<file path="src/rtl/initialization_command_word_1_if.sv">
// ---------------------------------------------------------------------------
// initialization_command_word_1_if
//
// Purpose:
//   Bundles the ICW1 write path from the 8259A bus-interface decoder with the
//   configuration fields that the ICW1 register returns to the control logic.
//
// Signals:
//   write_initial_command_word_1         ICW1 write strobe (decoder -> register)
//   internal_data_bus[7:0]               internal data bus byte D7..D0
//   interrupt_vector_address[2:0]        A7..A5 vector bits (from D7..D5)
//   level_or_edge_triggered_config       LTIM (from D3), 1 = level
//   call_address_interval_4_or_8_config  ADI  (from D2), 1 = interval 4
//   single_or_cascade_config             SNGL (from D1), 1 = single
//   set_icw4_config                      IC4  (from D0), 1 = ICW4 follows
//
// Modports:
//   master : the bus decoder / control logic side (drives strobe and data,
//            observes the configuration fields)
//   slave  : the ICW1 capture register
// ---------------------------------------------------------------------------
interface initialization_command_word_1_if;
  logic       write_initial_command_word_1;
  logic [7:0] internal_data_bus;
  logic [2:0] interrupt_vector_address;
  logic       level_or_edge_triggered_config;
  logic       call_address_interval_4_or_8_config;
  logic       single_or_cascade_config;
  logic       set_icw4_config;

  modport master (
    output write_initial_command_word_1,
    output internal_data_bus,
    input  interrupt_vector_address,
    input  level_or_edge_triggered_config,
    input  call_address_interval_4_or_8_config,
    input  single_or_cascade_config,
    input  set_icw4_config
  );

  modport slave (
    input  write_initial_command_word_1,
    input  internal_data_bus,
    output interrupt_vector_address,
    output level_or_edge_triggered_config,
    output call_address_interval_4_or_8_config,
    output single_or_cascade_config,
    output set_icw4_config
  );
endinterface

</file>
<file path="src/rtl/initialization_command_word_1.sv">
// ---------------------------------------------------------------------------
// initialization_command_word_1
//
// Purpose:
//   ICW1 capture register of the 8259A control-logic block. On an ICW1 write
//   strobe the internal data bus byte is latched into the initialization
//   configuration fields (vector address A7..A5, LTIM, ADI, SNGL, IC4). The
//   fields hold until the next ICW1 write or a reset. This is a load-enable
//   register bank with synchronous clear; there is no state machine.
//
// Ports:
//   clock     : system clock, all state changes on the rising edge
//   reset     : synchronous, active-high clear; wins over a same-edge write
//   icw1_bus  : initialization_command_word_1_if.slave
//                 in : write_initial_command_word_1, internal_data_bus[7:0]
//                 out: interrupt_vector_address[2:0],
//                      level_or_edge_triggered_config,
//                      call_address_interval_4_or_8_config,
//                      single_or_cascade_config, set_icw4_config
//
// Build option:
//   ICW1_D4_CHECK_EN : when defined, a strobe loads only if D4 (the ICW1
//                      identifier bit) is 1; otherwise every strobe loads.
//
// Timing:
//   Write-to-output and reset-to-output latency are both one clock. All
//   outputs come straight from flops.
// ---------------------------------------------------------------------------
module initialization_command_word_1 (
  input  logic                           clock,
  input  logic                           reset,
  initialization_command_word_1_if.slave icw1_bus
);

  // Bit positions of the ICW1 fields in the data byte.
  localparam int VEC_LSB  = 5;
  localparam int VEC_W    = 3;
  localparam int ID_BIT   = 4;
  localparam int LTIM_BIT = 3;
  localparam int ADI_BIT  = 2;
  localparam int SNGL_BIT = 1;
  localparam int IC4_BIT  = 0;

  logic             load_en;
  logic [VEC_W-1:0] vector_q, vector_d;
  logic             ltim_q, ltim_d;
  logic             adi_q, adi_d;
  logic             sngl_q, sngl_d;
  logic             ic4_q, ic4_d;

  // D4 identifies the byte as ICW1. The decoder already qualifies the strobe,
  // so by default D4 is ignored; the option adds a second-level check.
`ifdef ICW1_D4_CHECK_EN
  assign load_en = icw1_bus.write_initial_command_word_1 &
                   icw1_bus.internal_data_bus[ID_BIT];
`else
  assign load_en = icw1_bus.write_initial_command_word_1;
`endif

  // Next-state: load the bus fields when enabled, otherwise hold.
  generate
    for (genvar gi = 0; gi < VEC_W; gi++) begin : g_vec
      assign vector_d[gi] = load_en ? icw1_bus.internal_data_bus[VEC_LSB+gi]
                                    : vector_q[gi];
    end
  endgenerate

  assign ltim_d = load_en ? icw1_bus.internal_data_bus[LTIM_BIT] : ltim_q;
  assign adi_d  = load_en ? icw1_bus.internal_data_bus[ADI_BIT]  : adi_q;
  assign sngl_d = load_en ? icw1_bus.internal_data_bus[SNGL_BIT] : sngl_q;
  assign ic4_d  = load_en ? icw1_bus.internal_data_bus[IC4_BIT]  : ic4_q;

  // Reset is checked first so a same-edge write is discarded.
  always_ff @(posedge clock) begin
    if (reset) begin
      vector_q <= '0;
      ltim_q   <= 1'b0;
      adi_q    <= 1'b0;
      sngl_q   <= 1'b0;
      ic4_q    <= 1'b0;
    end else begin
      vector_q <= vector_d;
      ltim_q   <= ltim_d;
      adi_q    <= adi_d;
      sngl_q   <= sngl_d;
      ic4_q    <= ic4_d;
    end
  end

  assign icw1_bus.interrupt_vector_address            = vector_q;
  assign icw1_bus.level_or_edge_triggered_config      = ltim_q;
  assign icw1_bus.call_address_interval_4_or_8_config = adi_q;
  assign icw1_bus.single_or_cascade_config            = sngl_q;
  assign icw1_bus.set_icw4_config                     = ic4_q;

endmodule

</file>
<file path="src/flat_wrapper.sv">
// flat-port wrapper written by rule: the top's interface ports become plain ports
module initialization_command_word_1_flat 
  (clock, reset, icw1_bus_write_initial_command_word_1, icw1_bus_internal_data_bus, icw1_bus_interrupt_vector_address, icw1_bus_level_or_edge_triggered_config, icw1_bus_call_address_interval_4_or_8_config, icw1_bus_single_or_cascade_config, icw1_bus_set_icw4_config);
  initialization_command_word_1_if icw1_bus_i ();
  input  logic clock;
  input  logic reset;
  input wire logic [$bits(icw1_bus_i.write_initial_command_word_1)-1:0] icw1_bus_write_initial_command_word_1;
  input wire logic [$bits(icw1_bus_i.internal_data_bus)-1:0] icw1_bus_internal_data_bus;
  output wire logic [$bits(icw1_bus_i.interrupt_vector_address)-1:0] icw1_bus_interrupt_vector_address;
  output wire logic [$bits(icw1_bus_i.level_or_edge_triggered_config)-1:0] icw1_bus_level_or_edge_triggered_config;
  output wire logic [$bits(icw1_bus_i.call_address_interval_4_or_8_config)-1:0] icw1_bus_call_address_interval_4_or_8_config;
  output wire logic [$bits(icw1_bus_i.single_or_cascade_config)-1:0] icw1_bus_single_or_cascade_config;
  output wire logic [$bits(icw1_bus_i.set_icw4_config)-1:0] icw1_bus_set_icw4_config;
  assign icw1_bus_i.write_initial_command_word_1 = icw1_bus_write_initial_command_word_1;
  assign icw1_bus_i.internal_data_bus = icw1_bus_internal_data_bus;
  assign icw1_bus_interrupt_vector_address = icw1_bus_i.interrupt_vector_address;
  assign icw1_bus_level_or_edge_triggered_config = icw1_bus_i.level_or_edge_triggered_config;
  assign icw1_bus_call_address_interval_4_or_8_config = icw1_bus_i.call_address_interval_4_or_8_config;
  assign icw1_bus_single_or_cascade_config = icw1_bus_i.single_or_cascade_config;
  assign icw1_bus_set_icw4_config = icw1_bus_i.set_icw4_config;
  initialization_command_word_1 u_core (.clock(clock), .reset(reset), .icw1_bus(icw1_bus_i));
endmodule
</file>
<file path="config.mk">
export PLATFORM = asap7
export DESIGN_NAME = initialization_command_word_1_flat
export DESIGN_NICKNAME = d
export VERILOG_FILES = /design/src/rtl/initialization_command_word_1_if.sv /design/src/rtl/initialization_command_word_1.sv /design/src/flat_wrapper.sv
export SDC_FILE = /design/constraint.sdc
export NUM_CORES = 1
export LEC_CHECK = 0
export ABC_AREA = 1
export BUFFER_PORTS_ARGS = -buffer_cell BUFx2_ASAP7_75t_R
export CAP_MARGIN = 40
export CORE_AREA = 2 2 6.1 6.3
export CORNER = TC
export CTS_BUF_LIST = BUFx4_ASAP7_75t_R BUFx8_ASAP7_75t_R
export CTS_CLUSTER_DIAMETER = 5
export DETAILED_ROUTE_END_ITERATION = 8
export DIE_AREA = 0 0 8.1 8.3
export GPL_ROUTABILITY_DRIVEN = 0
export GPL_TIMING_DRIVEN = 1
export HOLD_SLACK_MARGIN = 15.0
export SLEW_MARGIN = 20
export SYNTH_ARGS = -nofsm -noshare
export SYNTH_HDL_FRONTEND = slang
export SYNTH_SLANG_ARGS = --single-unit
export TNS_END_PERCENT = 30
</file>
<file path="constraint.sdc">
# times in ps, capacitances in fF
create_clock -name clock -period 207 [get_ports clock]
set_clock_uncertainty 10 [all_clocks]
set_input_delay 10.35 -clock clock [delete_from_list [all_inputs] [get_ports clock]]
set_output_delay 10.35 -clock clock [all_outputs]
set_load 5 [all_outputs]
</file>
# After elaboration in Yosys (flattened, before gate mapping)
# Cells that the tools add are included.
# word_totals
reg_bits,7
in_bits,11
out_inout_bits,7
elab_cells,5

# Longest topological paths before layout
# Gate-level depths: netlist of run 1.
# logic_depth
ltp_word,0
mapped_depth,4
mapped_depth_nobuf,3

# Worst setup path before layout of run 1
# Ideal clock, no wire load.
# synth_path
path_kind,register to register
from,register u_core.icw1_bus.call_address_interval_4_or_8_config (netlist name)
to,"register u_core.adi_q, in the netlist u_core.icw1_bus.call_address_interval_4_or_8_config"
setup_time_ps,20.4
t_arrival_ps,107.2
t_required_ps,176.6
setup_slack_ps,69.4
stages_incl_launch_ff,4
n_path_buf,0
synth_period_minus_slack_ps,137.6
path_cell_list,DFFHQNx1 INVx1 OAI21x1 NOR2x2
# synth_lines
element,line_no,source
"end signal, assigned",initialization_command_word_1.sv:84,adi_q <= adi_d;
"end, declared",initialization_command_word_1.sv:47,"logic adi_q, adi_d;"

# Worst setup path after layout of run 1
# layout_path
from,"register u_core.ltim_q, in the netlist u_core.icw1_bus.level_or_edge_triggered_config"
to,output port icw1_bus_level_or_edge_triggered_config
# layout_lines
element,line_no,source
"start, declared",initialization_command_word_1.sv:46,"logic ltim_q, ltim_d;"
"start signal, assigned",initialization_command_word_1.sv:83,ltim_q <= ltim_d;
"end, declared",flat_wrapper.sv:10,output wire logic [$bits(icw1_bus_i.level_or_edge_triggered_config)-1:0] icw1_bus_level_or_edge_triggered_conf ...
# No word-level cell between the ends.

==> results of run 1 <==
worst max-delay path: cells and delay by family (launching register included):
| kind | cells | cell delay, ps |
|---|---|---|
| buffers and inverters | 2 | 45 |
| DFF | 1 | 48 |
repair_timing:
item | CTS | global route
hold endpoints to repair | 7 | 0
resized for setup | 0 | 0
hold buffers | 29 | 0
layer usage:
metal,part of all wire,wire [microns],GRT usage,up-vias
M7,0,0,0,-
M6,0,0,0,0
M5,0.075,9,0.00871,0
M4,0.12,14,0.0252,9
M3,0.49,59,0.0534,25
M2,0.30,36,0.0383,221
M1,-,-,-,206
cell usage in the layout, fill, tap and decap left out, drive strengths merged:
cell type	count
CKINVDC	1
INV	8
NOR2	14
DFFHQN	7
BUF	49
OAI21	7
report_power, final:
group          switching [mW]  total [mW]  internal (mW)  leakage, nW
sequential           0.000709      0.0437         0.0430         1.59
clock                  0.0155      0.0497         0.0343        0.477
combinational          0.0214      0.0384         0.0170         6.09
sequential cells by signal, indices dropped and copies added (netlist names):
name,count
u_core.icw1_bus.interrupt_vector_address,3
u_core.icw1_bus.call_address_interval_4_or_8_config,1
u_core.icw1_bus.level_or_edge_triggered_config,1
u_core.icw1_bus.set_icw4_config,1
u_core.icw1_bus.single_or_cascade_config,1
stage by stage:
stage | hold slack [ps] | cell area (sq um)
final | 23.0 | 10.3
after global routing | 26.8 | 10.3
after CTS | 23.6 | 10.3
after detailed placement | 28.1 | 7.74
after global placement | 27.7 | 7.74
after floorplan | 7.70 | 5.96
layout make-up:
cell class	instances	area, sq um
Inverter	9	0.802
Multi-Input combinational cell	21	2.86
Sequential cell	7	2.04
Tap cell	30	0.875
Clock buffer	4	0.408
Fill cell	93	5.92
Timing Repair Buffer	45	3.28
path summary, 6_finish.rpt:
| check | slack (ps) | to |
|---|---|---|
| worst max register to register | 78 | u_core.icw1_bus.interrupt_vector_address[2] |
| worst min register to register | 75 | u_core.icw1_bus.set_icw4_config |
| worst min-delay path | 23 | u_core.icw1_bus.interrupt_vector_address[1] |
| worst max-delay path | 46 | icw1_bus_level_or_edge_triggered_config |
logic make-up (layout without fill, tap and decap cells):
| kind of cell | count (synthesis) | after routing | share of synthesized area |
|---|---|---|---|
| AO/OA/AOI/OAI | 7 | 7 | 0.137 |
| buffers and inverters | 10 | 58 | 0.178 |
| flip-flops | 7 | 7 | 0.342 |
| AND/OR/NAND/NOR | 14 | 14 | 0.342 |
==> flow_metrics.env, run 1 <==
export IMPL_max_cap_violations=0
export IMPL_final_util=0.634
export IMPL_dp_slack_ps=71.3
export IMPL_clock_latency_ps=46
export IMPL_avgSynthCellArea_sq_um=0.157
export IMPL_yosys_top_cells_area="DFFHQNx1 34%, NOR2x2 34%, OAI21x1 14%"
export IMPL_crit_type="reg2out"
export IMPL_via_per_inst=3.97
export IMPL_die_height_microns=8.30
export IMPL_worst_pin_slew_ps=88.9
export IMPL_reg2reg_from="u_core.icw1_bus.interrupt_vector_address[2]"
export IMPL_std_cell_rows=15
export IMPL_grt_pass1_wl_microns=212
export IMPL_drtIter0Drc=7
export IMPL_synth_most_common_cell="NOR2x2"
export IMPL_synth_nets=49
export IMPL_ys_flop_type="DFFHQNx1"
export IMPL_crit_fanout=2
export IMPL_status="finished clean"
export IMPL_cts_sinks=7
export IMPL_core_region_area_sq_um=16.2
export IMPL_root_buffer="BUFx4"
export IMPL_post_route_period_util=0.776
export IMPL_leakage_nw=8.16
export IMPL_cts_max_level=1
export IMPL_yosysSeqAreaShare=0.342
export IMPL_place_inst=83
export IMPL_crit_path_max_incr_delay_ps=48
export IMPL_initial_core_util=0.368
export IMPL_synthArstFlopShare=0
export IMPL_grt_max_degree=9
export IMPL_grt_setup_unrepaired="no"
export IMPL_grt_usage=0.0256
export IMPL_ff2ff_path_depth=4
export IMPL_ir_drop_mv=4.50
export IMPL_finalWorstSetupSlack_ps=46.5
export IMPL_cp_required_ps=187
export IMPL_cp_slowest_cell="DFFHQNx1"
export IMPL_synth_area_sq_um=5.96
export IMPL_nNetsFinal=98
export IMPL_setup_viol=0
export IMPL_drv_slew=0
export IMPL_arrival_ps=140
export IMPL_hold_violations=0
export IMPL_finalCriticalPeriod_ps=161
export IMPL_end_kind="primary output"
export IMPL_post_cts_setup_buffers=0
export IMPL_synthTopCellsByCount="14 x NOR2x2, 7 x DFFHQNx1, 7 x INVx1, 7 x OAI21x1"
export IMPL_drive_gt1_frac=0.756
export IMPL_wirelength_microns=120
export IMPL_ys_ff_latch=7
export IMPL_startpoint_type="flop"
export IMPL_relSlewSlack=0.722
export IMPL_die_w_microns=8.10
export IMPL_startpoint="u_core.icw1_bus.level_or_edge_triggered_config"
export IMPL_grt_overflow=0
export IMPL_cts_buffers=3
export IMPL_synth_distinct_cells=7
export IMPL_netlist_instances=38
export IMPL_ctsLongestPathBuffers=2
export IMPL_drc=0
export IMPL_stdcell_count=116
export IMPL_grt_pass1_vias=487
export IMPL_netlist_area_leader_share=0.342
export IMPL_min_path_cells=6
export IMPL_yosysTopAreaCell="DFFHQNx1"
export IMPL_wl_per_cell_microns=1.03
export IMPL_ioPinCount=18
export IMPL_p_per_area_nw_per_um2=12800
export IMPL_hp_class="in2reg"
export IMPL_place_hpwl_microns=85.3
export IMPL_setup_tns_ps=0
export IMPL_yosysWarnings=1
export IMPL_io_buffers=16
export IMPL_dieArea_sq_um=67.2
export IMPL_clk_pin_slew_ps=13
export IMPL_syn2layout_area_growth_pct=72.1
export IMPL_vias=461
export IMPL_insertedDiodeCount=0
export IMPL_tritoncts="done"
export IMPL_ant_nets=0
export IMPL_hold_start="reset"
export IMPL_max_freq_mhz=6230
export IMPL_firstDrtPassIters=2
export IMPL_path_cells="INVx1 -> BUFx2"
export IMPL_finalPower_mw=0.132
Power figures use the tool's default switching activity.
==> inputs of run 2 (changes only) <==
Settings changed: ABC_AREA 1 to 0.
Clock period 207 ps to 150 ps, I/O delays scaled along.
==> run 2 against run 1 <==
Effect of this change:
- worst setup slack worse by 51 ps
- first-iteration DRC count up 71%
- utilization down 6.8 points
- clock power up 37%
- sequential power up 38%
- the flow now finishes with violations (setup timing)
==> flow_metrics.env, run 2 <==
export IMPL_multi_input_area_sq_um=2.16
export IMPL_p_per_area_nw_per_um2=18200
export IMPL_grt_setup_unrepaired="yes"
export IMPL_fillers=107
export IMPL_avgSynthCellArea_sq_um=0.128
export IMPL_max_cap_violations=0
export IMPL_startpoint_type="flop"
export IMPL_die_height_microns=8.30
export IMPL_drc=0
export IMPL_drtIter0Drc=12
export IMPL_hold_violations=0
export IMPL_finalWorstSetupSlack_ps=-4.20
export IMPL_crit_path_max_incr_delay_ps=54
export IMPL_grt_max_degree=15
export IMPL_path_cells="INVx1 -> BUFx3"
export IMPL_finalPower_mw=0.167
export IMPL_whs_ps=16.6
export IMPL_hp_class="in2reg"
export IMPL_status="complete, but fails checks"
export IMPL_largest_reg_flops=3
export IMPL_max_freq_mhz=6490
export IMPL_dpl_cell_area_sq_um=6.55
export IMPL_yosysWarnings=1
export IMPL_initial_core_util=0.292
export IMPL_ys_flop_type="DFFHQNx1"
export IMPL_finalCriticalPeriod_ps=154
export IMPL_insertedDiodeCount=0
export IMPL_synthArstFlopShare=0
export IMPL_die_w_microns=8.10
export IMPL_stdcell_count=114
export IMPL_cts_buffers=3
export IMPL_clk_pin_slew_ps=13
export IMPL_io_buffers=16
export IMPL_end_kind="primary output"
export IMPL_synth_distinct_cells=8
export IMPL_place_hpwl_microns=74.8
export IMPL_ir_drop_mv=4.14
export IMPL_cts_sinks=7
export IMPL_cts_max_level=1
export IMPL_post_route_period_util=1.03
export IMPL_wirelength_microns=117
export IMPL_crit_fanout=2
export IMPL_violations="setup timing"
export IMPL_wl_m2_microns=45
export IMPL_crit_type="reg2out"
export IMPL_cp_slowest_cell="DFFHQNx1"
export IMPL_setup_viol=7
export IMPL_ys_ff_latch=7
export IMPL_postLayoutCellArea_sq_um=9.17
export IMPL_ioPinCount=18
export IMPL_dieArea_sq_um=67.2
export IMPL_synthTopCellsByCount="7 x AOI21x1, 7 x DFFHQNx1, 7 x INVx1, 7 x NAND2x1, 4 x OR2x4"
export IMPL_wl_m3_microns=48
export IMPL_yosys_top_cells_area="DFFHQNx1 43%, AOI21x1 17%, NAND2x1 13%"
export IMPL_ctsLongestPathBuffers=2
export IMPL_leakage_nw=8.46
export IMPL_grt_pass1_wl_microns=204
export IMPL_place_inst=81
export IMPL_cp_required_ps=133
export IMPL_drv_slew=0
export IMPL_relSlewSlack=0.812
export IMPL_grt_pass1_vias=501
export IMPL_arrival_ps=137
export IMPL_grt_usage=0.0239
export IMPL_firstDrtPassIters=2
export IMPL_worst_pin_slew_ps=60.1
export IMPL_regArea_sq_um=2.04
export IMPL_crit_family="flip-flops"
export IMPL_mostFrequentLayoutCell="BUFx2"
export IMPL_wl_per_cell_microns=1.03
export IMPL_vias=438
export IMPL_yosysSeqAreaShare=0.432
export IMPL_yosysTopAreaCell="DFFHQNx1"
export IMPL_m4_length_microns=18
export IMPL_root_buffer="BUFx4"
export IMPL_via_per_inst=3.84
export IMPL_std_cell_rows=15
export IMPL_critPathBufInv=2
export IMPL_ant_nets=0
export IMPL_synth_nets=48
export IMPL_clock_latency_ps=46
export IMPL_drive_gt1_frac=0.667
export IMPL_netlist_instances=37
export IMPL_synth_area_sq_um=4.72
export IMPL_nNetsFinal=96
export IMPL_syn2layout_area_growth_pct=94.1
export IMPL_grt_overflow=0
export IMPL_tritoncts="done"
export IMPL_netlist_area_leader_share=0.432
export IMPL_core_region_area_sq_um=16.2
==> run 2: stage by stage <==
step	util	setup TNS, ps	setup WS (ps)
6_report	0.567	-13.9	-4.20
5_1_grt	0.567	-45.9	-8.79
4_1_cts	0.567	-16.1	-3.59
3_5_place_dp	0.405	0	21.8
3_3_place_gp	0.405	0	21.9
2_1_floorplan	-	0	25.8
==> run 2: worst min-delay path: stages <==
cell and delay (ps):
BUFx2 30, NAND2x1 18, AOI21x1 10, BUFx2 18
==> run 2: final cells by class <==
| class | instances | area share |
|---|---|---|
| Timing Repair Buffer | 45 | 0.369 |
| Multi-Input combinational cell | 21 | 0.235 |
| Sequential cell | 7 | 0.223 |
| Tap cell | 30 | 0.0954 |
| Clock buffer | 4 | 0.0445 |
| Inverter | 7 | 0.0334 |
==> run 2: per-layer routing <==
layer | vias to the layer above | share of wire | global-route usage
M3 | 17 | 0.41 | 0.0432
M1 | 202 | - | -
M6 | 0 | 0 | 0
M4 | 7 | 0.15 | 0.0246
M7 | - | 0 | 0
M5 | 0 | 0.051 | 0.00996
M2 | 212 | 0.38 | 0.0408
==> run 2: report_power, final <==
group	switching, mW	internal (mW)
Combinational	0.0176	0.0212
Sequential	0.00157	0.0589
Clock	0.0206	0.0473
Total	0.0398	0.127
==> run 2: timing repair <==
item | 4_1_cts | 5_1_grt
hold endpoints to repair | 7 | 0
gates resized for setup | 7 | 0
setup endpoints to repair | 7 | 7
hold buffers | 29 | 0
setup buffers | 0 | 0
==> run 2: path summary, 6_finish.rpt <==
kind / endpoint / slack, ps / startpoint / cells past startpoint
hold reg to reg: u_core.icw1_bus.level_or_edge_triggered_config / 76 / u_core.icw1_bus.level_or_edge_triggered_config / 3
setup reg to reg: u_core.icw1_bus.interrupt_vector_address[1] / 10 / u_core.icw1_bus.interrupt_vector_address[1] / 3
hold / removal: u_core.icw1_bus.interrupt_vector_address[1] / 17 / icw1_bus_write_initial_command_word_1 / 4
setup / recovery: icw1_bus_interrupt_vector_address[2] / -4 / u_core.icw1_bus.interrupt_vector_address[2] / 2
==> run 2: cell families after synthesis <==
logic type,after synthesis,synth area share
compound gates,7,0.173
flops,7,0.432
simple gates,14,0.284
buf+inv,9,0.111
==> inputs of run 3 (changes only) <==
Settings changed: SETUP_SLACK_MARGIN set to 2.0.
==> run 3 against run 2 <==
Effect of this change:
- the run still ends with setup timing unresolved
- die area stayed put
- global-route usage hardly changed
- utilization rose by 0.45 points
- design area rose by 0.79%
- critical path depth did not move
- flip-flop and latch count unchanged
- register-to-register slack about the same
- routed wire length unchanged
- first-iteration DRC count unchanged
- final cell count is 0.88% higher
- critical path type unchanged
==> flow_metrics.env, run 3 (synthesis results as in run 2) <==
export IMPL_ioPinCount=18
export IMPL_initial_core_util=0.292
export IMPL_io_buffers=16
export IMPL_startpoint_type="flop"
export IMPL_max_cap_violations=0
export IMPL_drive_gt1_frac=0.671
export IMPL_grt_overflow=0
export IMPL_place_hpwl_microns=74.8
export IMPL_top_usage_layer="M3"
export IMPL_dieArea_sq_um=67.2
export IMPL_status="complete, but fails checks"
export IMPL_wl_per_cell_microns=1.02
export IMPL_end_kind="primary output"
export IMPL_via_per_inst=3.77
export IMPL_grt_pass1_vias=509
export IMPL_worst_pin_slew_ps=59.2
export IMPL_ctsLongestPathBuffers=2
export IMPL_grt_use_m4=0.0246
export IMPL_clk_pin_slew_ps=13
export IMPL_dpl_cell_area_sq_um=6.55
export IMPL_max_freq_mhz=6480
export IMPL_drtIter0Drc=12
export IMPL_grt_max_degree=15
export IMPL_violations="setup timing"
export IMPL_hp_class="in2reg"
export IMPL_grt_pass1_wl_microns=208
export IMPL_relSlewSlack=0.815
export IMPL_syn2layout_area_growth_pct=95.7
export IMPL_p_per_area_nw_per_um2=18100
export IMPL_drc=0
export IMPL_grt_setup_unrepaired="yes"
export IMPL_firstDrtPassIters=3
export IMPL_wirelength_microns=117
export IMPL_finalWorstSetupSlack_ps=-4.42
export IMPL_tritoncts="done"
export IMPL_grt_usage=0.0243
export IMPL_die_height_microns=8.30
export IMPL_mostFrequentLayoutCell="BUFx2"
export IMPL_clock_latency_ps=46
export IMPL_m4_length_microns=18
export IMPL_final_util=0.571
export IMPL_cts_sinks=7
export IMPL_root_buffer="BUFx4"
export IMPL_crit_type="reg2out"
export IMPL_nNetsFinal=97
export IMPL_postLayoutCellArea_sq_um=9.24
export IMPL_cts_buffers=3
export IMPL_ir_drop_mv=4.12
export IMPL_wl_m3_microns=50
export IMPL_grt_util_m3=0.0450
export IMPL_std_cell_rows=15
export IMPL_finalCriticalPeriod_ps=154
export IMPL_arrival_ps=137
export IMPL_drv_slew=0
export IMPL_post_route_period_util=1.03
export IMPL_cts_max_level=1
export IMPL_setup_viol=7
export IMPL_ant_nets=0
export IMPL_largest_reg_flops=3
export IMPL_insertedDiodeCount=0
export IMPL_core_region_area_sq_um=16.2
export IMPL_grt_use_m2=0.0408
export IMPL_hold_violations=0
export IMPL_vias=434
export IMPL_leakage_nw=8.55
export IMPL_wl_m2_microns=42
export IMPL_post_cts_setup_buffers=0
export IMPL_crit_fanout=2
export IMPL_die_w_microns=8.10
export IMPL_cp_required_ps=133
==> run 3: report_power, final <==
| group | switching (mW) | internal (mW) |
|---|---|---|
| sequential | 0.00156 | 0.0589 |
| clock | 0.0206 | 0.0473 |
| combinational | 0.0177 | 0.0215 |
==> run 3: final timing paths <==
kind | slack, ps | startpoint | cells after the start | to
min | 24 | reset | 5 | u_core.icw1_bus.interrupt_vector_address[0]
max reg2reg | 10 | u_core.icw1_bus.interrupt_vector_address[1] | 3 | u_core.icw1_bus.interrupt_vector_address[1]
min reg2reg | 76 | u_core.icw1_bus.level_or_edge_triggered_config | 3 | u_core.icw1_bus.level_or_edge_triggered_config
max | -4 | u_core.icw1_bus.interrupt_vector_address[2] | 2 | icw1_bus_interrupt_vector_address[2]
==> run 3: layout make-up <==
type,count,area [sq um]
multi-input combinational,21,2.16
clock buffer,4,0.408
fill,107,6.94
tap,30,0.875
inverter,7,0.306
timing repair buffer,46,3.46
sequential,7,2.04
==> run 3: layer usage <==
layer	part of all wire	vias to the layer above
M1	-	204
M2	0.36	206
M3	0.43	17
M4	0.15	7
M5	0.051	0
M6	0	0
M7	0	-
==> run 3: repair_timing <==
action,CTS,global route
endpoints found under the setup margin,7,7
gates resized for setup,7,0
hold endpoints to repair,7,0
hold buffers,30,0
==> run 3: metrics by stage <==
stage	hold slack (ps)	setup slack [ps]	power [mW]	instances	TNS (ps)
2_1_floorplan	4.74	25.8	0.0792	37	0
3_3_place_gp	22.8	21.9	0.0870	81	0
3_5_place_dp	23.1	21.8	0.0870	81	0
4_1_cts	23.9	-3.59	0.168	115	-16.1
5_1_grt	26.3	-8.79	0.174	115	-45.9
6_report	24.1	-4.42	0.167	115	-13.6
==> run 3: critical path, stage by stage, from the launching register on <==
cell      delay (ps)
DFFHQNx1          54
INVx1             13
BUFx3             24
